The PDK used here is IHP SG13G2 with a modified .lib file: the timing, capacitance and power values were changed, while the .lef, .gds and wire RC files are unchanged. All results below are for the modified .lib, and differ from what the original PDK gives.

<file path="src/rtl/booth_ctrl_pkg.sv">
`default_nettype none
// ============================================================================
// Module   : booth_ctrl_pkg
// Brief    : Shared types, datapath select codes and Booth decode helper for
//            the radix-2 Booth sequencing controller.
// Revision : 1.0 - initial release
// ============================================================================
package booth_ctrl_pkg;

    typedef enum logic [1:0] {
        IDLE = 2'd0,
        LOAD = 2'd1,
        RUN  = 2'd2,
        DONE = 2'd3
    } state_t;

    localparam logic [1:0] SEL_PASS = 2'b00;
    localparam logic [1:0] SEL_ADD  = 2'b01;
    localparam logic [1:0] SEL_SUB  = 2'b10;

    // {Q0,Q-1}: 01 ends a run of ones (add M), 10 starts one (subtract M)
    function automatic logic [1:0] booth_sel(input logic [1:0] qo_q1);
        case (qo_q1)
            2'b01:   return SEL_ADD;
            2'b10:   return SEL_SUB;
            default: return SEL_PASS;
        endcase
    endfunction

endpackage
`default_nettype wire

</file>
<file path="src/rtl/booth_seq_ctrl.sv">
`default_nettype none
// ============================================================================
// Module   : booth_seq_ctrl
// Brief    : Sequencing FSM for the 16x16 radix-2 Booth multiplier datapath.
//            Optional build macro BOOTH_CTRL_ERRCHK_EN adds a step-count check.
// Revision : 1.0 - initial release
// ============================================================================
module booth_seq_ctrl
    import booth_ctrl_pkg::*;
#(
    parameter int WIDTH  = 16,
    parameter int STEP_W = 5
) (
    input  logic                 clk,
    input  logic                 rst,
    input  logic                 start_valid,
    output logic                 start_ready,
    input  logic [WIDTH-1:0]     multiplicand_in,
    input  logic [WIDTH-1:0]     multiplier_in,
    input  logic                 abort,
    output logic                 busy,
    output logic                 res_valid,
    input  logic                 res_ready,
    output logic [2*WIDTH-1:0]   result,
    output logic                 err,
    output logic [WIDTH-1:0]     dp_multiplicand,
    output logic [WIDTH-1:0]     dp_multiplier,
    output logic                 dp_clear,
    output logic                 dp_mux_sel_Mul,
    output logic [1:0]           dp_mux_sel_Shift,
    input  logic [1:0]           dp_Qo_Q1,
    input  logic                 dp_count_comp,
    input  logic [2*WIDTH-1:0]   dp_product
);

    generate
        if (WIDTH != 16 || STEP_W != $clog2(WIDTH) + 1) begin : g_param_check
            $error("booth_seq_ctrl: WIDTH must be 16 and STEP_W must be $clog2(WIDTH)+1");
        end
    endgenerate

    state_t             r_state;
    state_t             w_next_state;
    logic [WIDTH-1:0]   r_mcand;
    logic [WIDTH-1:0]   r_mplier;
    logic [2*WIDTH-1:0] r_result;
    logic               r_res_valid;
    logic               w_exit;
    logic               w_accept;
    logic               w_capture;
    logic               w_release;

`ifdef BOOTH_CTRL_ERRCHK_EN
    logic [STEP_W-1:0]  r_step;
    logic               r_err;
    logic               w_last_step;

    assign w_last_step = (r_step == STEP_W'(WIDTH - 1));
    // Either a premature or a missing count_comp ends the run
    assign w_exit      = dp_count_comp | w_last_step;
    assign err         = r_err;

    always_ff @(posedge clk or negedge rst) begin
        if (!rst) begin
            r_step <= '0;
            r_err  <= 1'b0;
        end else begin
            if (r_state == LOAD)
                r_step <= '0;
            else if (r_state == RUN)
                r_step <= r_step + 1'b1;
            if (r_state == RUN && !abort && (dp_count_comp != w_last_step))
                r_err <= 1'b1;
        end
    end
`else
    assign w_exit = dp_count_comp;
    assign err    = 1'b0;
`endif

    assign w_accept  = (r_state == IDLE) & start_valid;
    assign w_capture = (r_state == RUN) & ~abort & w_exit;
    assign w_release = (r_state == DONE) & res_ready;

    always_ff @(posedge clk or negedge rst) begin
        if (!rst) begin
            r_state     <= IDLE;
            r_mcand     <= '0;
            r_mplier    <= '0;
            r_result    <= '0;
            r_res_valid <= 1'b0;
        end else begin
            r_state <= w_next_state;
            if (w_accept) begin
                r_mcand  <= multiplicand_in;
                r_mplier <= multiplier_in;
            end
            if (w_capture) begin
                r_result    <= dp_product;
                r_res_valid <= 1'b1;
            end else if (w_release) begin
                r_res_valid <= 1'b0;
            end
        end
    end

    always_comb begin
        w_next_state     = r_state;
        start_ready      = 1'b0;
        busy             = 1'b0;
        dp_clear         = 1'b0;
        dp_mux_sel_Mul   = 1'b0;
        dp_mux_sel_Shift = SEL_PASS;
        case (r_state)
            IDLE: begin
                start_ready = 1'b1;
                dp_clear    = 1'b1;
                if (start_valid)
                    w_next_state = LOAD;
            end
            LOAD: begin
                busy         = 1'b1;
                w_next_state = abort ? IDLE : RUN;
            end
            RUN: begin
                busy             = 1'b1;
                dp_mux_sel_Mul   = 1'b1;
                dp_mux_sel_Shift = booth_sel(dp_Qo_Q1);
                // Abort has priority over a completing step
                if (abort)
                    w_next_state = IDLE;
                else if (w_exit)
                    w_next_state = DONE;
            end
            DONE: begin
                dp_clear = 1'b1;
                if (res_ready)
                    w_next_state = IDLE;
            end
            default: w_next_state = IDLE;
        endcase
    end

    assign res_valid       = r_res_valid;
    assign result          = r_result;
    assign dp_multiplicand = r_mcand;
    assign dp_multiplier   = r_mplier;

endmodule
`default_nettype wire

</file>
<file path="config.mk">
export PLATFORM = ihp-sg13g2
export DESIGN_NAME = booth_seq_ctrl
export DESIGN_NICKNAME = d
export VERILOG_FILES = /design/src/rtl/booth_ctrl_pkg.sv /design/src/rtl/booth_seq_ctrl.sv
export SDC_FILE = /design/constraint.sdc
export NUM_CORES = 1
export LEC_CHECK = 0
export BUFFER_PORTS_ARGS = -buffer_cell sg13g2_buf_2
export CELL_PAD_IN_SITES_DETAIL_PLACEMENT = 0
export CELL_PAD_IN_SITES_GLOBAL_PLACEMENT = 1
export CORE_UTILIZATION = 42
export CTS_BUF_LIST = sg13g2_buf_2
export DETAILED_ROUTE_END_ITERATION = 6
export LIB_FILES = /design/modified/sg13g2_stdcell_typ_1p20V_25C.lib
export PLACE_DENSITY_LB_ADDON = 0.1
export SETUP_SLACK_MARGIN = 0.3
export SYNTH_ARGS = -nofsm -noshare
export SYNTH_HDL_FRONTEND = slang
export SYNTH_SLANG_ARGS = --single-unit
</file>
<file path="constraint.sdc">
create_clock -name clk -period 2.35 [get_ports clk]
set_input_delay 0.1175 -clock clk [delete_from_list [all_inputs] [get_ports clk]]
set_output_delay 0.1175 -clock clk [all_outputs]
set_load 0.05 [all_outputs]
</file>
<file path="ihp-sg13g2_excerpts/config.mk">
# From ihp-sg13g2/config.mk (excerpt)
# The design's config.mk overrides what is set with ?=.
export DONT_USE_CELLS += \
sg13g2_lgcp_1 \
sg13g2_sighold \
sg13g2_slgcp_1 \
sg13g2_dfrbp_2
export CORE_MARGIN ?= 17.5
export PLACE_DENSITY ?= 0.65
export MIN_ROUTING_LAYER    ?= Metal2
export MAX_ROUTING_LAYER    ?= Metal5
</file>
<file path="ihp-sg13g2_excerpts/tech.lef">
# From ihp-sg13g2/lef/sg13g2_tech.lef (excerpt)
LAYER Metal2
  TYPE ROUTING ;
  DIRECTION VERTICAL ;
  PITCH 0.48 ;
  WIDTH 0.20 ;
END Metal2
LAYER Metal3
  TYPE ROUTING ;
  DIRECTION HORIZONTAL ;
  PITCH 0.42 ;
  WIDTH 0.20 ;
END Metal3
LAYER Metal4
  TYPE ROUTING ;
  DIRECTION VERTICAL ;
  PITCH 0.48 ;
  WIDTH 0.20 ;
END Metal4
LAYER Metal5
  TYPE ROUTING ;
  DIRECTION HORIZONTAL ;
  PITCH 0.42 ;
  WIDTH 0.20 ;
END Metal5
# From ihp-sg13g2/lef/sg13g2_stdcell.lef (excerpt)
SITE CoreSite
  CLASS CORE ;
  SIZE 0.48 BY 3.78 ;
END CoreSite
</file>
<file path="ihp-sg13g2_excerpts/setRC.tcl">
# From ihp-sg13g2/setRC.tcl (excerpt)
# kohm/um and pF/um, for estimates until the routed wires are extracted.
set_layer_rc -layer Metal2 -resistance 2.53519E-03 -capacitance 1.69121E-04
set_layer_rc -layer Metal3 -resistance 1.54329E-03 -capacitance 1.82832E-04
set_layer_rc -layer Metal4 -resistance 6.31424E-04 -capacitance 1.66454E-04
set_layer_rc -layer Metal5 -resistance 6.84051E-04 -capacitance 8.57431E-05
set_wire_rc -signal -resistance 2.07259E-03 -capacitance 1.73072E-04
set_wire_rc -clock -resistance 2.48603E-03 -capacitance 1.44812E-04
</file>
<file path="ihp-sg13g2_excerpts/modified/cells.lib">
/* Modified .lib (not the original IHP SG13G2 values) */
/* Excerpt of the modified library that the flow read. It holds, for a selection of cell families,
   the type with the most total area after synthesis (run 1). It also covers part of the worst setup
   path after layout (run 1). Delay tables are given for some arcs of that path, cut to the rows and
   columns near its slews and loads. Of an arc's conditions, only those that set its delay on the
   path are kept. The other tables are samples, cut to their first index points. Everything else is
   left out. */
/* /design/modified/sg13g2_stdcell_typ_1p20V_25C.lib (modified) */
library (sg13g2_stdcell_typ_1p20V_25C) {
  delay_model : table_lookup;
  capacitive_load_unit (1,pf);
  leakage_power_unit : "1pW";
  time_unit : "1ns";
  voltage_unit : "1V";
  nom_voltage : 1.2;
  power_lut_template (POWER_7x7ds1) {
    variable_1 : input_transition_time;
    variable_2 : total_output_net_capacitance;
  }
  lu_table_template (TIMING_DELAY_7x7ds1) {
    variable_1 : input_net_transition;
    variable_2 : total_output_net_capacitance;
  }
  power_lut_template (passive_POWER_7x1ds1) {
    variable_1 : input_transition_time;
  }
  cell (sg13g2_a21oi_1) {
    area : 9.072;
    cell_leakage_power : 44.646;
    pin (Y) {
      direction : "output";
      function : "!((A1*A2)+B1)";
      timing () {
        related_pin : "A1";
        timing_sense : negative_unate;
        timing_type : combinational;
        cell_rise (TIMING_DELAY_7x7ds1) {
          index_1 ("0.0186, 0.0966");
          index_2 ("0.001, 0.0234");
          values ( \
            "0.0534776, 0.203721", \
            "0.0828185, 0.240725" \
          );
        }
      }
    }
    pin (A1) {
      direction : "input";
      capacitance : 0.00313448;
    }
    pin (A2) {
      direction : "input";
      capacitance : 0.00317147;
    }
    pin (B1) {
      direction : "input";
      capacitance : 0.00299342;
    }
  }
  cell (sg13g2_and3_1) {
    area : 12.7008;
    cell_leakage_power : 121.729;
    pin (X) {
      direction : "output";
      function : "(A*B*C)";
      timing () {
        related_pin : "A";
        timing_sense : positive_unate;
        timing_type : combinational;
        cell_rise (TIMING_DELAY_7x7ds1) {
          index_1 ("0.0186, 0.0966");
          index_2 ("0.001, 0.0234, 0.039");
          values ( \
            "0.11777, 0.216815, 0.274407", \
            "0.159427, 0.259142, 0.31711" \
          );
        }
      }
    }
    pin (A) {
      direction : "input";
      capacitance : 0.00187643;
    }
    pin (B) {
      direction : "input";
      capacitance : 0.00186066;
    }
    pin (C) {
      direction : "input";
      capacitance : 0.00186664;
    }
  }
  cell (sg13g2_buf_1) {
    area : 7.2576;
    pin (X) {
      direction : "output";
      function : "A";
      timing () {
        related_pin : "A";
        timing_sense : positive_unate;
        timing_type : combinational;
        cell_rise (TIMING_DELAY_7x7ds1) {
          index_1 ("0.174, 0.3294");
          index_2 ("0.0234, 0.039, 0.0648");
          values ( \
            "0.175902, 0.220773, 0.294867", \
            "0.208785, 0.253572, 0.327331" \
          );
        }
      }
    }
    pin (A) {
      direction : "input";
      capacitance : 0.00255763;
    }
  }
  cell (sg13g2_buf_16) {
    area : 45.36;
    cell_leakage_power : 1177.58;
    pin (X) {
      direction : "output";
      function : "A";
      internal_power () {
        related_pin : "A";
        rise_power (POWER_7x7ds1) {
          index_1 ("0.0186, 0.0966");
          index_2 ("0.001, 0.3744");
          values ( \
            "0.0681202, 0.0758064", \
            "0.067049, 0.0723839" \
          );
        }
      }
    }
    pin (A) {
      direction : "input";
      capacitance : 0.0192664;
    }
  }
  cell (sg13g2_dfrbpq_1) {
    area : 48.9888;
    cell_leakage_power : 377.782;
    pin (Q) {
      direction : "output";
      function : "IQ";
      timing () {
        related_pin : "CLK";
        timing_sense : non_unate;
        timing_type : rising_edge;
        cell_fall (TIMING_DELAY_7x7ds1) {
          index_1 ("0.0186, 0.0966");
          index_2 ("0.0234, 0.039");
          values ( \
            "0.219574, 0.255918", \
            "0.259196, 0.295683" \
          );
        }
      }
    }
    pin (CLK) {
      direction : "input";
      capacitance : 0.00312974;
      internal_power () {
        rise_power (passive_POWER_7x1ds1) {
          index_1 ("0.0186, 0.0966, 0.174");
          values ( \
            "0.00916884, 0.00884821, 0.00887013" \
          );
        }
      }
    }
    pin (D) {
      direction : "input";
      capacitance : 0.00160417;
    }
    pin (RESET_B) {
      direction : "input";
      capacitance : 0.00574793;
    }
    ff (IQ,IQN) {
      clear : "RESET_B'";
      clocked_on : "CLK";
      next_state : "D";
    }
  }
  cell (sg13g2_inv_1) {
    area : 5.4432;
    cell_leakage_power : 52.9227;
    pin (Y) {
      direction : "output";
      function : "!(A)";
      timing () {
        related_pin : "A";
        timing_sense : negative_unate;
        timing_type : combinational;
        cell_rise (TIMING_DELAY_7x7ds1) {
          index_1 ("0.0186, 0.0966, 0.174");
          index_2 ("0.001, 0.0234, 0.039");
          values ( \
            "0.0199478, 0.08235, 0.124293", \
            "0.0386384, 0.123558, 0.167172", \
            "0.0479755, 0.156199, 0.2049" \
          );
        }
      }
    }
    pin (A) {
      direction : "input";
      capacitance : 0.00243733;
    }
  }
  cell (sg13g2_mux2_1) {
    area : 18.144;
    cell_leakage_power : 130.56;
    pin (X) {
      direction : "output";
      function : "(!S*A0)+(S*A1)";
      timing () {
        related_pin : "S";
        timing_sense : negative_unate;
        timing_type : combinational;
        when : "(A0 * !A1)";
        cell_fall (TIMING_DELAY_7x7ds1) {
          index_1 ("0.0186, 0.0966, 0.174");
          index_2 ("0.001, 0.0234");
          values ( \
            "0.113658, 0.167841", \
            "0.141033, 0.195158", \
            "0.158478, 0.212505" \
          );
        }
      }
      internal_power () {
        related_pin : "S";
        rise_power (POWER_7x7ds1) {
          index_1 ("0.0186, 0.0966");
          index_2 ("0.001, 0.0234");
          values ( \
            "0.00835063, 0.00870078", \
            "0.0082666, 0.00859899" \
          );
        }
      }
    }
    pin (A0) {
      direction : "input";
      capacitance : 0.00205761;
    }
    pin (A1) {
      direction : "input";
      capacitance : 0.00213461;
    }
    pin (S) {
      direction : "input";
      capacitance : 0.00373723;
    }
  }
  cell (sg13g2_nand2b_2) {
    area : 14.5152;
    cell_leakage_power : 151.789;
    pin (Y) {
      direction : "output";
      function : "!(!A_N*B)";
      timing () {
        related_pin : "A_N";
        timing_sense : positive_unate;
        timing_type : combinational;
        cell_rise (TIMING_DELAY_7x7ds1) {
          index_1 ("0.0186, 0.0966");
          index_2 ("0.001, 0.0468, 0.078");
          values ( \
            "0.0611104, 0.122607, 0.161792", \
            "0.0965826, 0.158645, 0.19785" \
          );
        }
      }
    }
    pin (A_N) {
      direction : "input";
      capacitance : 0.00230966;
    }
    pin (B) {
      direction : "input";
      capacitance : 0.00589644;
    }
  }
  cell (sg13g2_nor2_1) {
    area : 7.2576;
    cell_leakage_power : 70.485;
    pin (Y) {
      direction : "output";
      function : "!(A+B)";
    }
    pin (A) {
      direction : "input";
      capacitance : 0.00243254;
    }
    pin (B) {
      direction : "input";
      capacitance : 0.00233525;
    }
  }
  cell (sg13g2_nor3_2) {
    area : 16.3296;
    pin (Y) {
      direction : "output";
      function : "!(A+B+C)";
      timing () {
        related_pin : "A";
        timing_sense : negative_unate;
        timing_type : combinational;
        cell_rise (TIMING_DELAY_7x7ds1) {
          index_1 ("0.0966, 0.174, 0.3294");
          index_2 ("0.001, 0.0468");
          values ( \
            "0.125255, 0.39847", \
            "0.144903, 0.427163", \
            "0.169664, 0.4789" \
          );
        }
      }
    }
    pin (A) {
      direction : "input";
      capacitance : 0.00460775;
    }
    pin (B) {
      direction : "input";
      capacitance : 0.00460144;
    }
    pin (C) {
      direction : "input";
      capacitance : 0.00445748;
    }
  }
  cell (sg13g2_o21ai_1) {
    area : 9.072;
    cell_leakage_power : 82.316;
    pin (Y) {
      direction : "output";
      function : "!((A1+A2)*B1)";
      timing () {
        related_pin : "A1";
        timing_sense : negative_unate;
        timing_type : combinational;
        cell_rise (TIMING_DELAY_7x7ds1) {
          index_1 ("0.0186, 0.0966, 0.174");
          index_2 ("0.001, 0.0234");
          values ( \
            "0.0601573, 0.201264", \
            "0.0858135, 0.230429", \
            "0.102496, 0.255389" \
          );
        }
      }
    }
    pin (A1) {
      direction : "input";
      capacitance : 0.00262981;
    }
    pin (A2) {
      direction : "input";
      capacitance : 0.00260567;
    }
    pin (B1) {
      direction : "input";
      capacitance : 0.00250351;
    }
  }
  cell (sg13g2_or3_1) {
    area : 12.7008;
    cell_leakage_power : 58.523;
    pin (X) {
      direction : "output";
      function : "(A+B+C)";
      timing () {
        related_pin : "A";
        timing_sense : positive_unate;
        timing_type : combinational;
        cell_rise (TIMING_DELAY_7x7ds1) {
          index_1 ("0.0186, 0.0966, 0.174");
          index_2 ("0.001, 0.0234, 0.039");
          values ( \
            "0.0535818, 0.109724, 0.146003", \
            "0.0875169, 0.143986, 0.180232", \
            "0.110588, 0.167964, 0.204178" \
          );
        }
      }
    }
    pin (A) {
      direction : "input";
      capacitance : 0.00243858;
    }
    pin (B) {
      direction : "input";
      capacitance : 0.00237597;
    }
    pin (C) {
      direction : "input";
      capacitance : 0.0022589;
    }
  }
  cell (sg13g2_tielo) {
    area : 7.2576;
    cell_leakage_power : 35.8658;
    pin (L_LO) {
      direction : "output";
      function : "0";
    }
  }
}
</file>
The following results are with the modified .lib, not the original.
# ---- Word-level counts from Yosys, hierarchy flattened
# Cells that the tools add are included.
dict set report totals {
  regBits 67
  output_inout_bits 72
  inputBits 72
  wordCells 37
}
dict set report op_classes {
  n_reduce_logical 5
  n_eq_ne 8
  bitwise_logic 5
  muxes 14
}
# op count
set ops {}
lappend ops {{2-to-1 mux 2 bit} 6}
lappend ops {{one-hot mux 2 bit (4 select lines)} 1}
lappend ops {{equality test 2 bit, second input constant} 3}
lappend ops {{2-to-1 mux 1 bit} 6}
lappend ops {{AND 1 bit} 4}
lappend ops {{equality test 2 x 1 -> 1 bit, second input constant} 2}
lappend ops {{!= test 2 bit, second input constant} 2}
lappend ops {{one-hot mux 2 bit (2 select lines)} 1}
lappend ops {{OR reduction 2 bit} 2}
lappend ops {{!= test 3 bit, second input constant} 1}
lappend ops {{AND reduction 3 bit} 1}
lappend ops {{logical NOT 2 bit} 1}
lappend ops {{nonzero test 2 bit} 1}
lappend ops {{NOT 1 bit} 1}

# ---- Depth between registers and ports, before layout
# Gate-level depths: netlist (run 1).
dict set report depth {
  word_depth 4
  mapped_depth 5
  depth_no_buf 3
}

# ---- Least setup slack after synthesis (run 1)
# No wires, ideal clock.
dict set report synth_timing {
  path_kind {register -> output}
  from {register r_state[0]}
  to {output dp_mux_sel_Shift[0]}
  arrival_ps 991
  path_buffers 0
  required_time_ps 2233
  path_stages_with_launch 3
  path_slack_ps 1241
  path_cell_list {dfrbpq_1 > nand2b_2 > nor3_1}
}
dict set report synth_via {
  elab_chain_cells 2
}
# element line
set synth_lines {}
lappend synth_lines {{from (decl)} booth_seq_ctrl.sv:42} ;# state_t r_state;
lappend synth_lines {{from (signal assigned)} booth_seq_ctrl.sv:93} ;# r_state <= w_next_state;
lappend synth_lines {{equality test 2 bit} booth_seq_ctrl.sv:114} ;# case (r_state)
lappend synth_lines {{2-to-1 mux 2 bit} booth_seq_ctrl.sv:114}
lappend synth_lines {{to (decl)} booth_seq_ctrl.sv:30} ;# output logic [1:0] dp_mux_sel_Shift,
# Every way passes these cells.

# ---- Final worst setup path (run 1)
dict set report layout_timing {
  from {register r_state[1]}
  to {register r_mplier[6], in the netlist dp_multiplier[6]}
}
dict set report layout_via {
  elab_chain_cells 2
}
# element line
set layout_lines {}
lappend layout_lines {{logical NOT 2 bit} booth_seq_ctrl.sv:81} ;# assign w_accept = (r_state == IDLE) & start_valid;
lappend layout_lines {{AND 1 bit} booth_seq_ctrl.sv:81}
lappend layout_lines {{to (signal assigned)} booth_seq_ctrl.sv:96} ;# r_mplier <= multiplier_in;
lappend layout_lines {{to (decl)} booth_seq_ctrl.sv:45} ;# logic [WIDTH-1:0] r_mplier;
# Every way passes these cells.
# A chain may end at the register's enable or synchronous reset.

# ---- The excerpt's cells in the synthesized netlist (run 1)
# lib_cell count area_um2
set synth_cell_usage {}
lappend synth_cell_usage {dfrbpq_1 67 3282.2}
lappend synth_cell_usage {mux2_1 65 1179.4}
lappend synth_cell_usage {buf_16 3 136.1}
lappend synth_cell_usage {inv_1 6 32.7}
lappend synth_cell_usage {nand2b_2 2 29.0}
lappend synth_cell_usage {a21oi_1 3 27.2}
lappend synth_cell_usage {nor2_1 3 21.8}
lappend synth_cell_usage {o21ai_1 2 18.1}
lappend synth_cell_usage {nor3_2 1 16.3}
lappend synth_cell_usage {and3_1 1 12.7}
lappend synth_cell_usage {or3_1 1 12.7}
lappend synth_cell_usage {buf_1 1 7.3}
lappend synth_cell_usage {tielo 1 7.3}
lappend synth_cell_usage {{types not in the excerpt (7)} 10 150.6}
lappend synth_cell_usage {total 166 4933.4}

# ---- Cell delays on the worst setup path of the routed design (run 1)
# Loads are pin plus wire capacitance. Wire resistance can move a delay away from a plain table lookup.
dict set report layout_launch {
  path_kind {register -> register}
  launch_clk_at_ns 0.3330
}
# lib_cell pins edges input_wire_delay_ns input_slew_ns fanout load_cap_pF arc_delay_ns
set layout_arcs {}
lappend layout_arcs {dfrbpq_1 {CLK to Q} {rise to fall} 0.0000 0.0587 8 0.0352 0.2674}
lappend layout_arcs {nor3_2 {A to Y} {fall to rise} 0.0001 0.1189 6 0.0284 0.2960}
lappend layout_arcs {buf_1 {A to X} {rise to rise} 0.0001 0.2746 7 0.0402 0.2452}
lappend layout_arcs {buf_1 {A to X} {rise to rise} 0.0007 0.1750 6 0.0314 0.1990}
lappend layout_arcs {mux2_1 {S to X} {rise to fall} 0.0004 0.1385 1 0.0038 0.1572}
dict set report layout_capture {
  arrival_ns 1.4991
  required_time_ns 2.5739
  path_slack_ns 1.0748
}

The following results are with the modified .lib, not the original.
==> metrics.md, run 1 <==
| Metric | Value |
|---|---|
| GRT overflow | 0 |
| Root Driver | buf_2 |
| GR Layer Usage Metal2 | 19.6% |
| Ports | roughly 140 |
| Final setup viols | 0 |
| DRC Markers | 0 |
| Core area | about 0.011 mm2 |
| Starting Density | 43.2% |
| CTS Sinks | 67 |
| Total wire length | 11500 um |
| Yosys warnings | 1 |
| # diodes | 0 |
| Die area | 0.0206 mm2 |
| Share of cells above drive strength 1 | a little over two fifths |
| Worst Setup Start Kind | flop |
| Via count | 2012 |
| Net count, final | 478 |
| Post-route ant nets | 0 |
| Max-fanout violation count | 1 |
| Leakage power | between 200 and 250 nW |
| Slew @ Worst Pin | 0.275 ns |
| I/O Buffers | 142 |
| Hold Path Class | in -> reg |
| Failing checks | fanout limit |
| Setup WS post-layout | 1.07 ns |
| Crit path DAT | 1.50 ns |
| Clock buffer depth | 2 |
| Outcome | complete, but fails checks |
| DR WL/cell | 27.5 um |
| Post-layout util | 65.7% |
| Fin. max-slew vios | 0 |
| Commonest non-fill, non-tap cell in the layout | buf_2 |
| Relative slew slack | 89.0% |
| Critical Path, Cell by Cell | nor3_2 -> buf_1 -> buf_1 -> mux2_1 |
| Tot GR Track Use | 7.60% |
| Most used cell, CP | buf_1 |
| Min Tclk post-route | 1.28 ns |
| Clk pwr share | 11.1% |
| Combinational share of power | a little over two fifths |
| Top delay family on crit path | buffers and inverters |
| # Taps | 0 |
| DRT iter0 DRCs | 47 |
| Data required, critical path | 2.57 ns |
| CTS tree | built |
| Drt pass-1 iters | 4 |
| Worst Hold Path Cells | 5 |
| #FFs+latches synth | 67 |
| Max VDD drop | just over 6 mV |
| Skew-Pair Late Insertion Delay | around 0.34 ns |
| Most frequent cells in the layout | buf_2 (174), dlygate4sd3_1 (69), dfrbpq_1 (67) |
| Maxcap violations | 0 |
| Placed Cells | 318 |
| Worst setup EP type | flop |
| Sequential-to-total area share from yosys stat | 66.5% |
| Crit path max fanout | 8 |
| Vias in the first global route | 2341 |
| Fin. Hold Viols | 0 |
| Post-CTS Setup Bufs | 0 |
| Synth unique cells | 20 |
| Critical path's slowest cell | nor3_2 |
| Hpwl dp | slightly above 8000 um |
| Pre-CTS WS | 1.06 ns |
| GR Util Metal4 | 0% |
| Initial antenna violation count | 0 |
| Seq pwr share | between 40% and 50% |
| Via/cell ratio | 4.82 |
| Internal | between 0.002 and 0.003 W |
| Sw Share | 38.6% |
| Dpl cell area | between 0.006 and 0.007 mm2 |
| Sw power | about 0.0018 W |
| Finished Cell Area | 0.00752 mm2 |
| Die outline height | 143 um |
| Setup TNS | 0 ns |
| Worst clock skew | 0.0108 ns |
| Num CTS Buffers | 17 |
| CP peak stage delay | 0.30 ns |
| WP depth | 4 |
| Critical setup path kind | reg -> reg |
| Reg2Reg Depth | 4 |
| Core Rows | 28 |
| Most Crowded Layer GR | Metal2 |
| Synthesized netlist cell count | about 170 |
| Power Dens Cells | 615 mW/mm2 |
| Metal3 global-route usage | a little under an eighth |
| Unrepaired setup endpoints after global routing | no |
| First-pass GRT wire length | 16600 um |
| Mapped cell area | 0.00493 mm2 |
| Reg clk slew, reported paths | about 0.070 ns |
| CTS resizes | 0 |
| Max Clk Rate | ~0.8 GHz |
| Synthesized net count | 238 |
| Area growth, synth to finish | 52.3% |
| Maximum number of pins on one net before global-route repair | 17 |
| Crit path buffers/inverters | 2 |
| Fin crit share | 54.3% |
| CTS HTree Levels | 4 |
| Routability cong. | ~0.54 |
| Die width | about 140 um |
| Hold Buf Count CTS | 65 |
| Syn avg cell area | 29.7 um2 |
| Layout Cells excl Fill | ~420 |
## area by class of cell
type / instances / area [um2]
tie: 1 / 7.26
sequential: 67 / 3280
multi-input combinational: 83 / 1360
fill: 497 / 3920
clock buffer: 30 / 272
inverter: 6 / 32.7
timing repair buffer: 230 / 2560
## power groups by stage
stage | sequential [W] | combinational (W) | clock (W)
3_3_place_gp | 0.00211 | 0.00195 | 0
6_report | 0.00208 | 0.00202 | 0.000515
4_1_cts | 0.00209 | 0.00203 | 0.000526
3_5_place_dp | 0.00211 | 0.00196 | 0
2_1_floorplan | 0.00296 | 0.000536 | 0
5_1_grt | 0.00213 | 0.00212 | 0.000587
## flip-flops by register name, indices dropped and copies added (netlist names)
signal and flops:
r_state 2, dp_multiplier 16, dp_multiplicand 16, res_valid 1
result 32
## kinds of logic after synthesis
| logic type | Yosys count | share of synthesized area, % |
|---|---|---|
| AO/OA/AOI/OAI | 5 | 0.919 |
| buffers and inverters | 15 | 5.66 |
| flip-flops | 67 | 66.5 |
| multiplexers | 65 | 23.9 |
| other | 1 | 0.147 |
| AND/OR/NAND/NOR | 13 | 2.83 |
## worst register-to-register path, stage delays in order, from the launching register on
cell and delay [ns]:
dfrbpq_1 0.27, nor3_2 0.30, buf_1 0.25, buf_1 0.20
mux2_1 0.16
## path summary, 6_finish.rpt
| path | startpoint | to | slack [ns] |
|---|---|---|---|
| worst max-delay path | r_state[1]$_DFFE_PN0P_ | dp_multiplier[6]$_DFFE_PN0P_ | 1.07 |
| worst min-delay path | dp_count_comp | result[24]$_DFFE_PN0P_ | 0.21 |
| worst max register to register | r_state[1]$_DFFE_PN0P_ | dp_multiplier[6]$_DFFE_PN0P_ | 1.07 |
| worst min register to register | dp_multiplicand[13]$_DFFE_PN0P_ | dp_multiplicand[13]$_DFFE_PN0P_ | 0.31 |
| max in group asynchronous | rst | dp_multiplicand[13]$_DFFE_PN0P_ | 1.24 |
| min in group asynchronous | rst | result[7]$_DFFE_PN0P_ | 0.40 |
## synthesized netlist by cell type, drive strengths merged
library cell	number	share of area (%)
a21oi	3	0.55
and2	1	0.18
and3	1	0.26
buf	9	5.0
dfrbpq	67	67
inv	6	0.66
mux2	65	24
nand2b	3	0.77
nor2	4	0.66
nor2b	1	0.18
nor3	2	0.51
o21ai	2	0.37
or3	1	0.26
tielo	1	0.15
## stage by stage
stage               power [W]  hold slack [ns]
CTS                   0.00464          0.00690
finish                0.00462            0.206
detailed placement    0.00407            0.280
global route          0.00484            0.174
floorplan             0.00349            0.197
global placement      0.00406            0.284
## per-layer routing
metal   vias to the layer above  wire (um)
Metal1                     1116          -
Metal2                      888       6510
Metal3                        8       4910
Metal4                        0         64
Metal5                        -          0
Note: power is estimated with default switching activity, not from simulation.
==> run 2: changes to the inputs <==
CORE_UTILIZATION = 39   (was 42)
clock period = 1.2 ns   (was 2.35 ns; I/O delays follow)
The following results are with the modified .lib, not the original.
==> metrics.md, run 2 (synthesized netlist as in run 1, its figures left out) <==
| Metric | Value |
|---|---|
| CTS tree | built |
| Core area | 0.0123 mm2 |
| Root Driver | buf_2 |
| Most frequent cells in the layout | buf_2 (171), dlygate4sd3_1 (69), mux2_1 (65), dfrbpq_1 (65), buf_1 (17) |
| Fin. max-slew vios | 0 |
| # Taps | 0 |
| Final setup viols | 0 |
| Worst Setup Start Kind | flop |
| Worst clock skew | 0.00634 ns |
| Setup TNS | 0 ns |
| Placed Cells | 324 |
| Core Rows | 29 |
| Ports | roughly 140 |
| DR WL Metal4 | between 10 and 15 um |
| # diodes | 0 |
| Die area | between 0.02 and 0.025 mm2 |
| Critical path's slowest cell | dfrbpq_2 |
| Routability cong. | ~0.55 |
| Critical setup path kind | reg -> out |
| Metal3 wire length | 5020 um |
| Skew-Pair Late Insertion Delay | 0.34 ns |
| Relative slew slack | 90.1% |
| Critical Path, Cell by Cell | nand2b_2 -> inv_2 -> and3_2 -> buf_8 |
| Die width | 147 um |
| Initial antenna violation count | 0 |
| Top delay family on crit path | simple AND/OR/NAND/NOR gates |
| Hold Path Class | in -> reg |
| Max VDD drop | 12.8 mV |
| Crit path max fanout | 4 |
| Commonest non-fill, non-tap cell in the layout | buf_2 |
| Max Clk Rate | 0.945 GHz |
| Fin crit share | about nine tenths |
| Fin Hold WS | 0.265 ns |
| Leakage power | 236 nW |
| Unrepaired setup endpoints after global routing | yes |
| Layout Cells excl Fill | around 440 |
| WL Metal2 | 6530 um |
| Reg clk slew, reported paths | 0.07 ns |
| Crit path DAT | 1.00 ns |
| Max FFs per register | 32 |
| Outcome | complete, but fails checks |
| Min Tclk post-route | 1.06 ns |
| Via count | 2125 |
| GRT overflow | 0 |
| CP peak stage delay | ~0.21 ns |
| Post-route ant nets | 0 |
| Maxcap violations | 0 |
| Data required, critical path | 1.14 ns |
| Hpwl dp | 8140 um |
| I/O Buffers | 142 |
| Clock buffer depth | 2 |
| Via/cell ratio | between 4 and 5 |
| Tot GR Track Use | about 7.3% |
| Max-fanout violation count | 1 |
| Maximum number of pins on one net before global-route repair | 17 |
| Crit path buffers/inverters | 2 |
| Num CTS Buffers | 17 |
| Area growth, synth to finish | 67.5% |
| Share of cells above drive strength 1 | between 40% and 50% |
| CTS HTree Levels | 4 |
| Drt pass-1 iters | 3 |
| CP Launch Point | r_state[0]$_DFFE_PN0P_ |
| CTS Sinks | 67 |
| Total wire length | 11600 um |
| DRC Markers | 0 |
| Die outline height | 147 um |
| Slew @ Worst Pin | 0.248 ns |
| Fin. Hold Viols | 0 |
| Worst R2R Start | r_state[0]$_DFFE_PN0P_ |
| Starting Density | 40.2% |
| Hold path start | dp_product[7] |
| DRT iter0 DRCs | 100 |
| DR WL/cell | 26.4 um |
| Worst setup EP type | output port |
| Vias in the first global route | 2422 |
| Power Dens Cells | 1150 mW/mm2 |
| Net count, final | 500 |
| Failing checks | fanout limit |
| First-pass GRT wire length | 17000 um |
run 2: cell count changes in the layout (fill, tap and decap cells not counted), sizes merged:
cell | before | now
buf | 191 | 213
run 2: worst register-to-register path: cells and delay by family, from the launching register on:
kind / cells / stage delay [ns]
muxes: 1 / 0.12
buffers and inverters: 4 / 0.39
and+or+nand+nor: 2 / 0.22
DFF: 1 / 0.21
run 2: final timing paths:
kind	endpoint	slack [ns]	depth (start not counted)
setup / recovery	dp_mux_sel_Shift[1]	0.14	4
setup reg to reg	result[6]$_DFFE_PN0P_	0.15	7
hold / removal	result[7]$_DFFE_PN0P_	0.26	3
max in group asynchronous	dp_multiplier[3]$_DFFE_PN0P_	0.42	4
min in group asynchronous	result[6]$_DFFE_PN0P_	0.32	2
hold reg to reg	result[22]$_DFFE_PN0P_	0.31	1
run 2: metal layers:
metal,vias up,GRT usage (%),share of wire (%)
Metal5,-,0,0
Metal4,0,0,0.12
Metal3,2,11.1,43
Metal2,960,18.9,56
Metal1,1163,-,-
run 2: cell type report:
class,instances,area (um2)
sequential,67,3290
inverter,6,36.3
tie,1,7.26
clock buffer,30,272
fill,534,4000
multi-input combinational,83,1380
timing repair buffer,252,3280
run 2: where the power goes:
| part | switching (W) | internal (W) |
|---|---|---|
| registers | 0.000331 | 0.00373 |
| logic | 0.00269 | 0.00177 |
| clock network | 0.000551 | 0.000446 |
| total | 0.00357 | 0.00595 |
run 2: repair_timing:
| action | 4_1_cts | 5_1_grt |
|---|---|---|
| setup endpoints to repair | 68 | 71 |
| setup buffers | 10 | 6 |
| resized for setup | 45 | 15 |
| hold buffers | 69 | 0 |
| hold endpoints to repair | 68 | 0 |
| pin swaps | 4 | 4 |
run 2: through the flow:
step	cell area (um2)	setup WS, ns	total power (W)	utilization [%]
finish	8260	0.142	0.00952	67.4
global route	8260	0.0455	0.00996	67.4
CTS	7980	0.116	0.00943	65.1
detailed placement	6190	0.110	0.00799	50.5
global placement	6190	0.136	0.00799	50.5
floorplan	4940	0.259	0.00685	-
==> run 3: changes to the inputs <==
CAP_MARGIN = 20   (was not set)
CTS_BUF_LIST = sg13g2_buf_8   (was sg13g2_buf_2)
The following results are with the modified .lib, not the original.
==> metrics.md, run 3 (synthesized netlist as in run 1, its figures left out) <==
| Metric | Value |
|---|---|
| Core Rows | 29 |
| Pre-CTS WS | around 0.11 ns |
| Worst setup EP type | output port |
| Max-fanout violation count | 1 |
| Fin. max-slew vios | 0 |
| First-pass GRT wire length | 16500 um |
| Max FFs per register | 32 |
| Slew @ Worst Pin | about 0.25 ns |
| Setup WS post-layout | roughly 0.27 ns |
| Ports | 144 |
| Sw power | approximately 0.0036 W |
| Die area | around 0.022 mm2 |
| Hold Path Class | in -> async |
| Hpwl dp | ~8100 um |
| Crit path DAT | roughly 0.87 ns |
| Filler cell count in the final layout | 538 |
| Commonest non-fill, non-tap cell in the layout | buf_2 |
| Area growth, synth to finish | 64.4% |
| DR WL/cell | 26.1 um |
| Worst clock skew | 0.00250 ns |
| Seq pwr share | between 40% and 50% |
| DRC Markers | 0 |
| DRT iter0 DRCs | 52 |
| Via/cell ratio | 4.87 |
| Skew-Pair Late Insertion Delay | between 0.2 and 0.25 ns |
| Setup TNS | 0 ns |
| Internal | 0.00636 W |
| Max VDD drop | 11.7 mV |
| Core area | 0.0123 mm2 |
| Reg2Reg Depth | 5 |
| Sw Share | a little over a third |
| Maximum number of pins on one net before global-route repair | 17 |
| GRT overflow | 0 |
| Post-route ant nets | 0 |
| Vias in the first global route | between 2000 and 2500 |
| Drt pass-1 iters | 3 |
| Die width | 147 um |
| Clk pwr share | between 10% and 20% |
| Routability cong. | 0.551 |
| Fin. Hold Viols | 0 |
| Placed Cells | 324 |
| Via count | 2070 |
| Reg area | 0.00329 mm2 |
| Tot Pwr | 0.0100 W |
| Area of the multi-input gates | 0.00137 mm2 |
| # diodes | 0 |
| Clock buffer depth | 2 |
| Total wire length | roughly 11000 um |
| Data required, critical path | 1.14 ns |
| Critical setup path kind | reg -> out |
| Power Dens Cells | between 1000 and 1500 mW/mm2 |
| Share of cells above drive strength 1 | 43.5% |
| Initial antenna violation count | 0 |
| Worst Setup Start Kind | flop |
| Starting Density | around two fifths |
| Most frequent cells in the layout | buf_2 (141), mux2_1 (65), dfrbpq_1 (65), dlygate4sd3_1 (65), buf_8 (27) |
| Max Clk Rate | 1.07 GHz |
| # Taps | 0 |
| Failing checks | fanout limit |
| Combinational share of power | 42.6% |
| Relative slew slack | roughly 90% |
| CTS Sinks | 67 |
| Crit path max fanout | 4 |
| Maxcap violations | 0 |
| Layout Cells excl Fill | 425 |
| CTS tree | built |
| CTS HTree Levels | 4 |
| Outcome | complete, but fails checks |
| Final setup viols | 0 |
| I/O Buffers | roughly 140 |
| Leakage power | 240 nW |
| Fin crit share | 77.8% |
| Die outline height | roughly 150 um |
| Min Tclk post-route | roughly 0.93 ns |
| Num CTS Buffers | 17 |
| Reg clk slew, reported paths | 0.03 ns |
| Tot GR Track Use | 7.02% |
| Root Driver | buf_8 |
| Unrepaired setup endpoints after global routing | yes |
| Net count, final | 486 |
run 3: cell types whose count changed in the layout (fill, tap and decap cells not counted):
cell           change
buf_16             -3
buf_1              -1
buf_8             +11
nor2_1             +1
inv_1             +13
nor2_2             -1
buf_2             -30
dlygate4sd3_1      -4
run 3: final cells by class:
cell class              count  area share, %
flip-flops and latches     67           40.5
repair buffers            238           36.2
multi-input cells          83           16.9
clock buffers              17           4.95
clock inverters            13          0.873
inverters                   6          0.448
tie cells                   1         0.0895
run 3: per-layer routing:
metal   part of all wire [%]  wire, um  GRT usage, %
Metal2                    56      6210          17.8
Metal3                    44      4870          11.1
Metal4                 0.045         5             0
Metal5                     0         0             0
run 3: final timing paths:
path	from	endpoint	slack, ns
setup / recovery	r_state[0]$_DFFE_PN0P_	dp_mux_sel_Shift[1]	0.27
hold / removal	rst	result[6]$_DFFE_PN0P_	0.05
setup reg to reg	r_state[0]$_DFFE_PN0P_	result[20]$_DFFE_PN0P_	0.28
hold reg to reg	result[27]$_DFFE_PN0P_	result[27]$_DFFE_PN0P_	0.30
max in group asynchronous	rst	dp_multiplier[3]$_DFFE_PN0P_	0.71
min in group clk	start_valid	r_state[0]$_DFFE_PN0P_	0.05
run 3: timing repair:
item	CTS	global route
setup buffers	5	1
cloned	0	0
endpoints found under the hold margin	63	2
pin swaps	2	2
setup endpoints to repair	66	67
hold buffers	63	2
gates resized for setup	31	13
run 3: critical path, cell delays in order, from the launching register on:
cell and delay [ns]:
dfrbpq_2 0.20, nand2b_2 0.12, inv_2 0.04, and3_2 0.18, buf_8 0.10
run 3: per-stage QoR:
stage	util [%]	hold WS, ns	instance area [um2]
6_report	66.1	0.0456	8110
5_1_grt	66.1	0.0370	8110
4_1_cts	64.3	0.00681	7890
3_5_place_dp	50.5	0.229	6190
3_3_place_gp	50.5	0.218	6190
2_1_floorplan	-	0.139	4940
run 3: power by group through the flow:
stage          logic, W  registers, W  clock network, W
2_1_floorplan   0.00105       0.00579                 0
3_3_place_gp    0.00388       0.00411                 0
3_5_place_dp    0.00389       0.00411                 0
4_1_cts         0.00417       0.00410           0.00170
5_1_grt         0.00446       0.00419           0.00180
6_report        0.00426       0.00408           0.00166
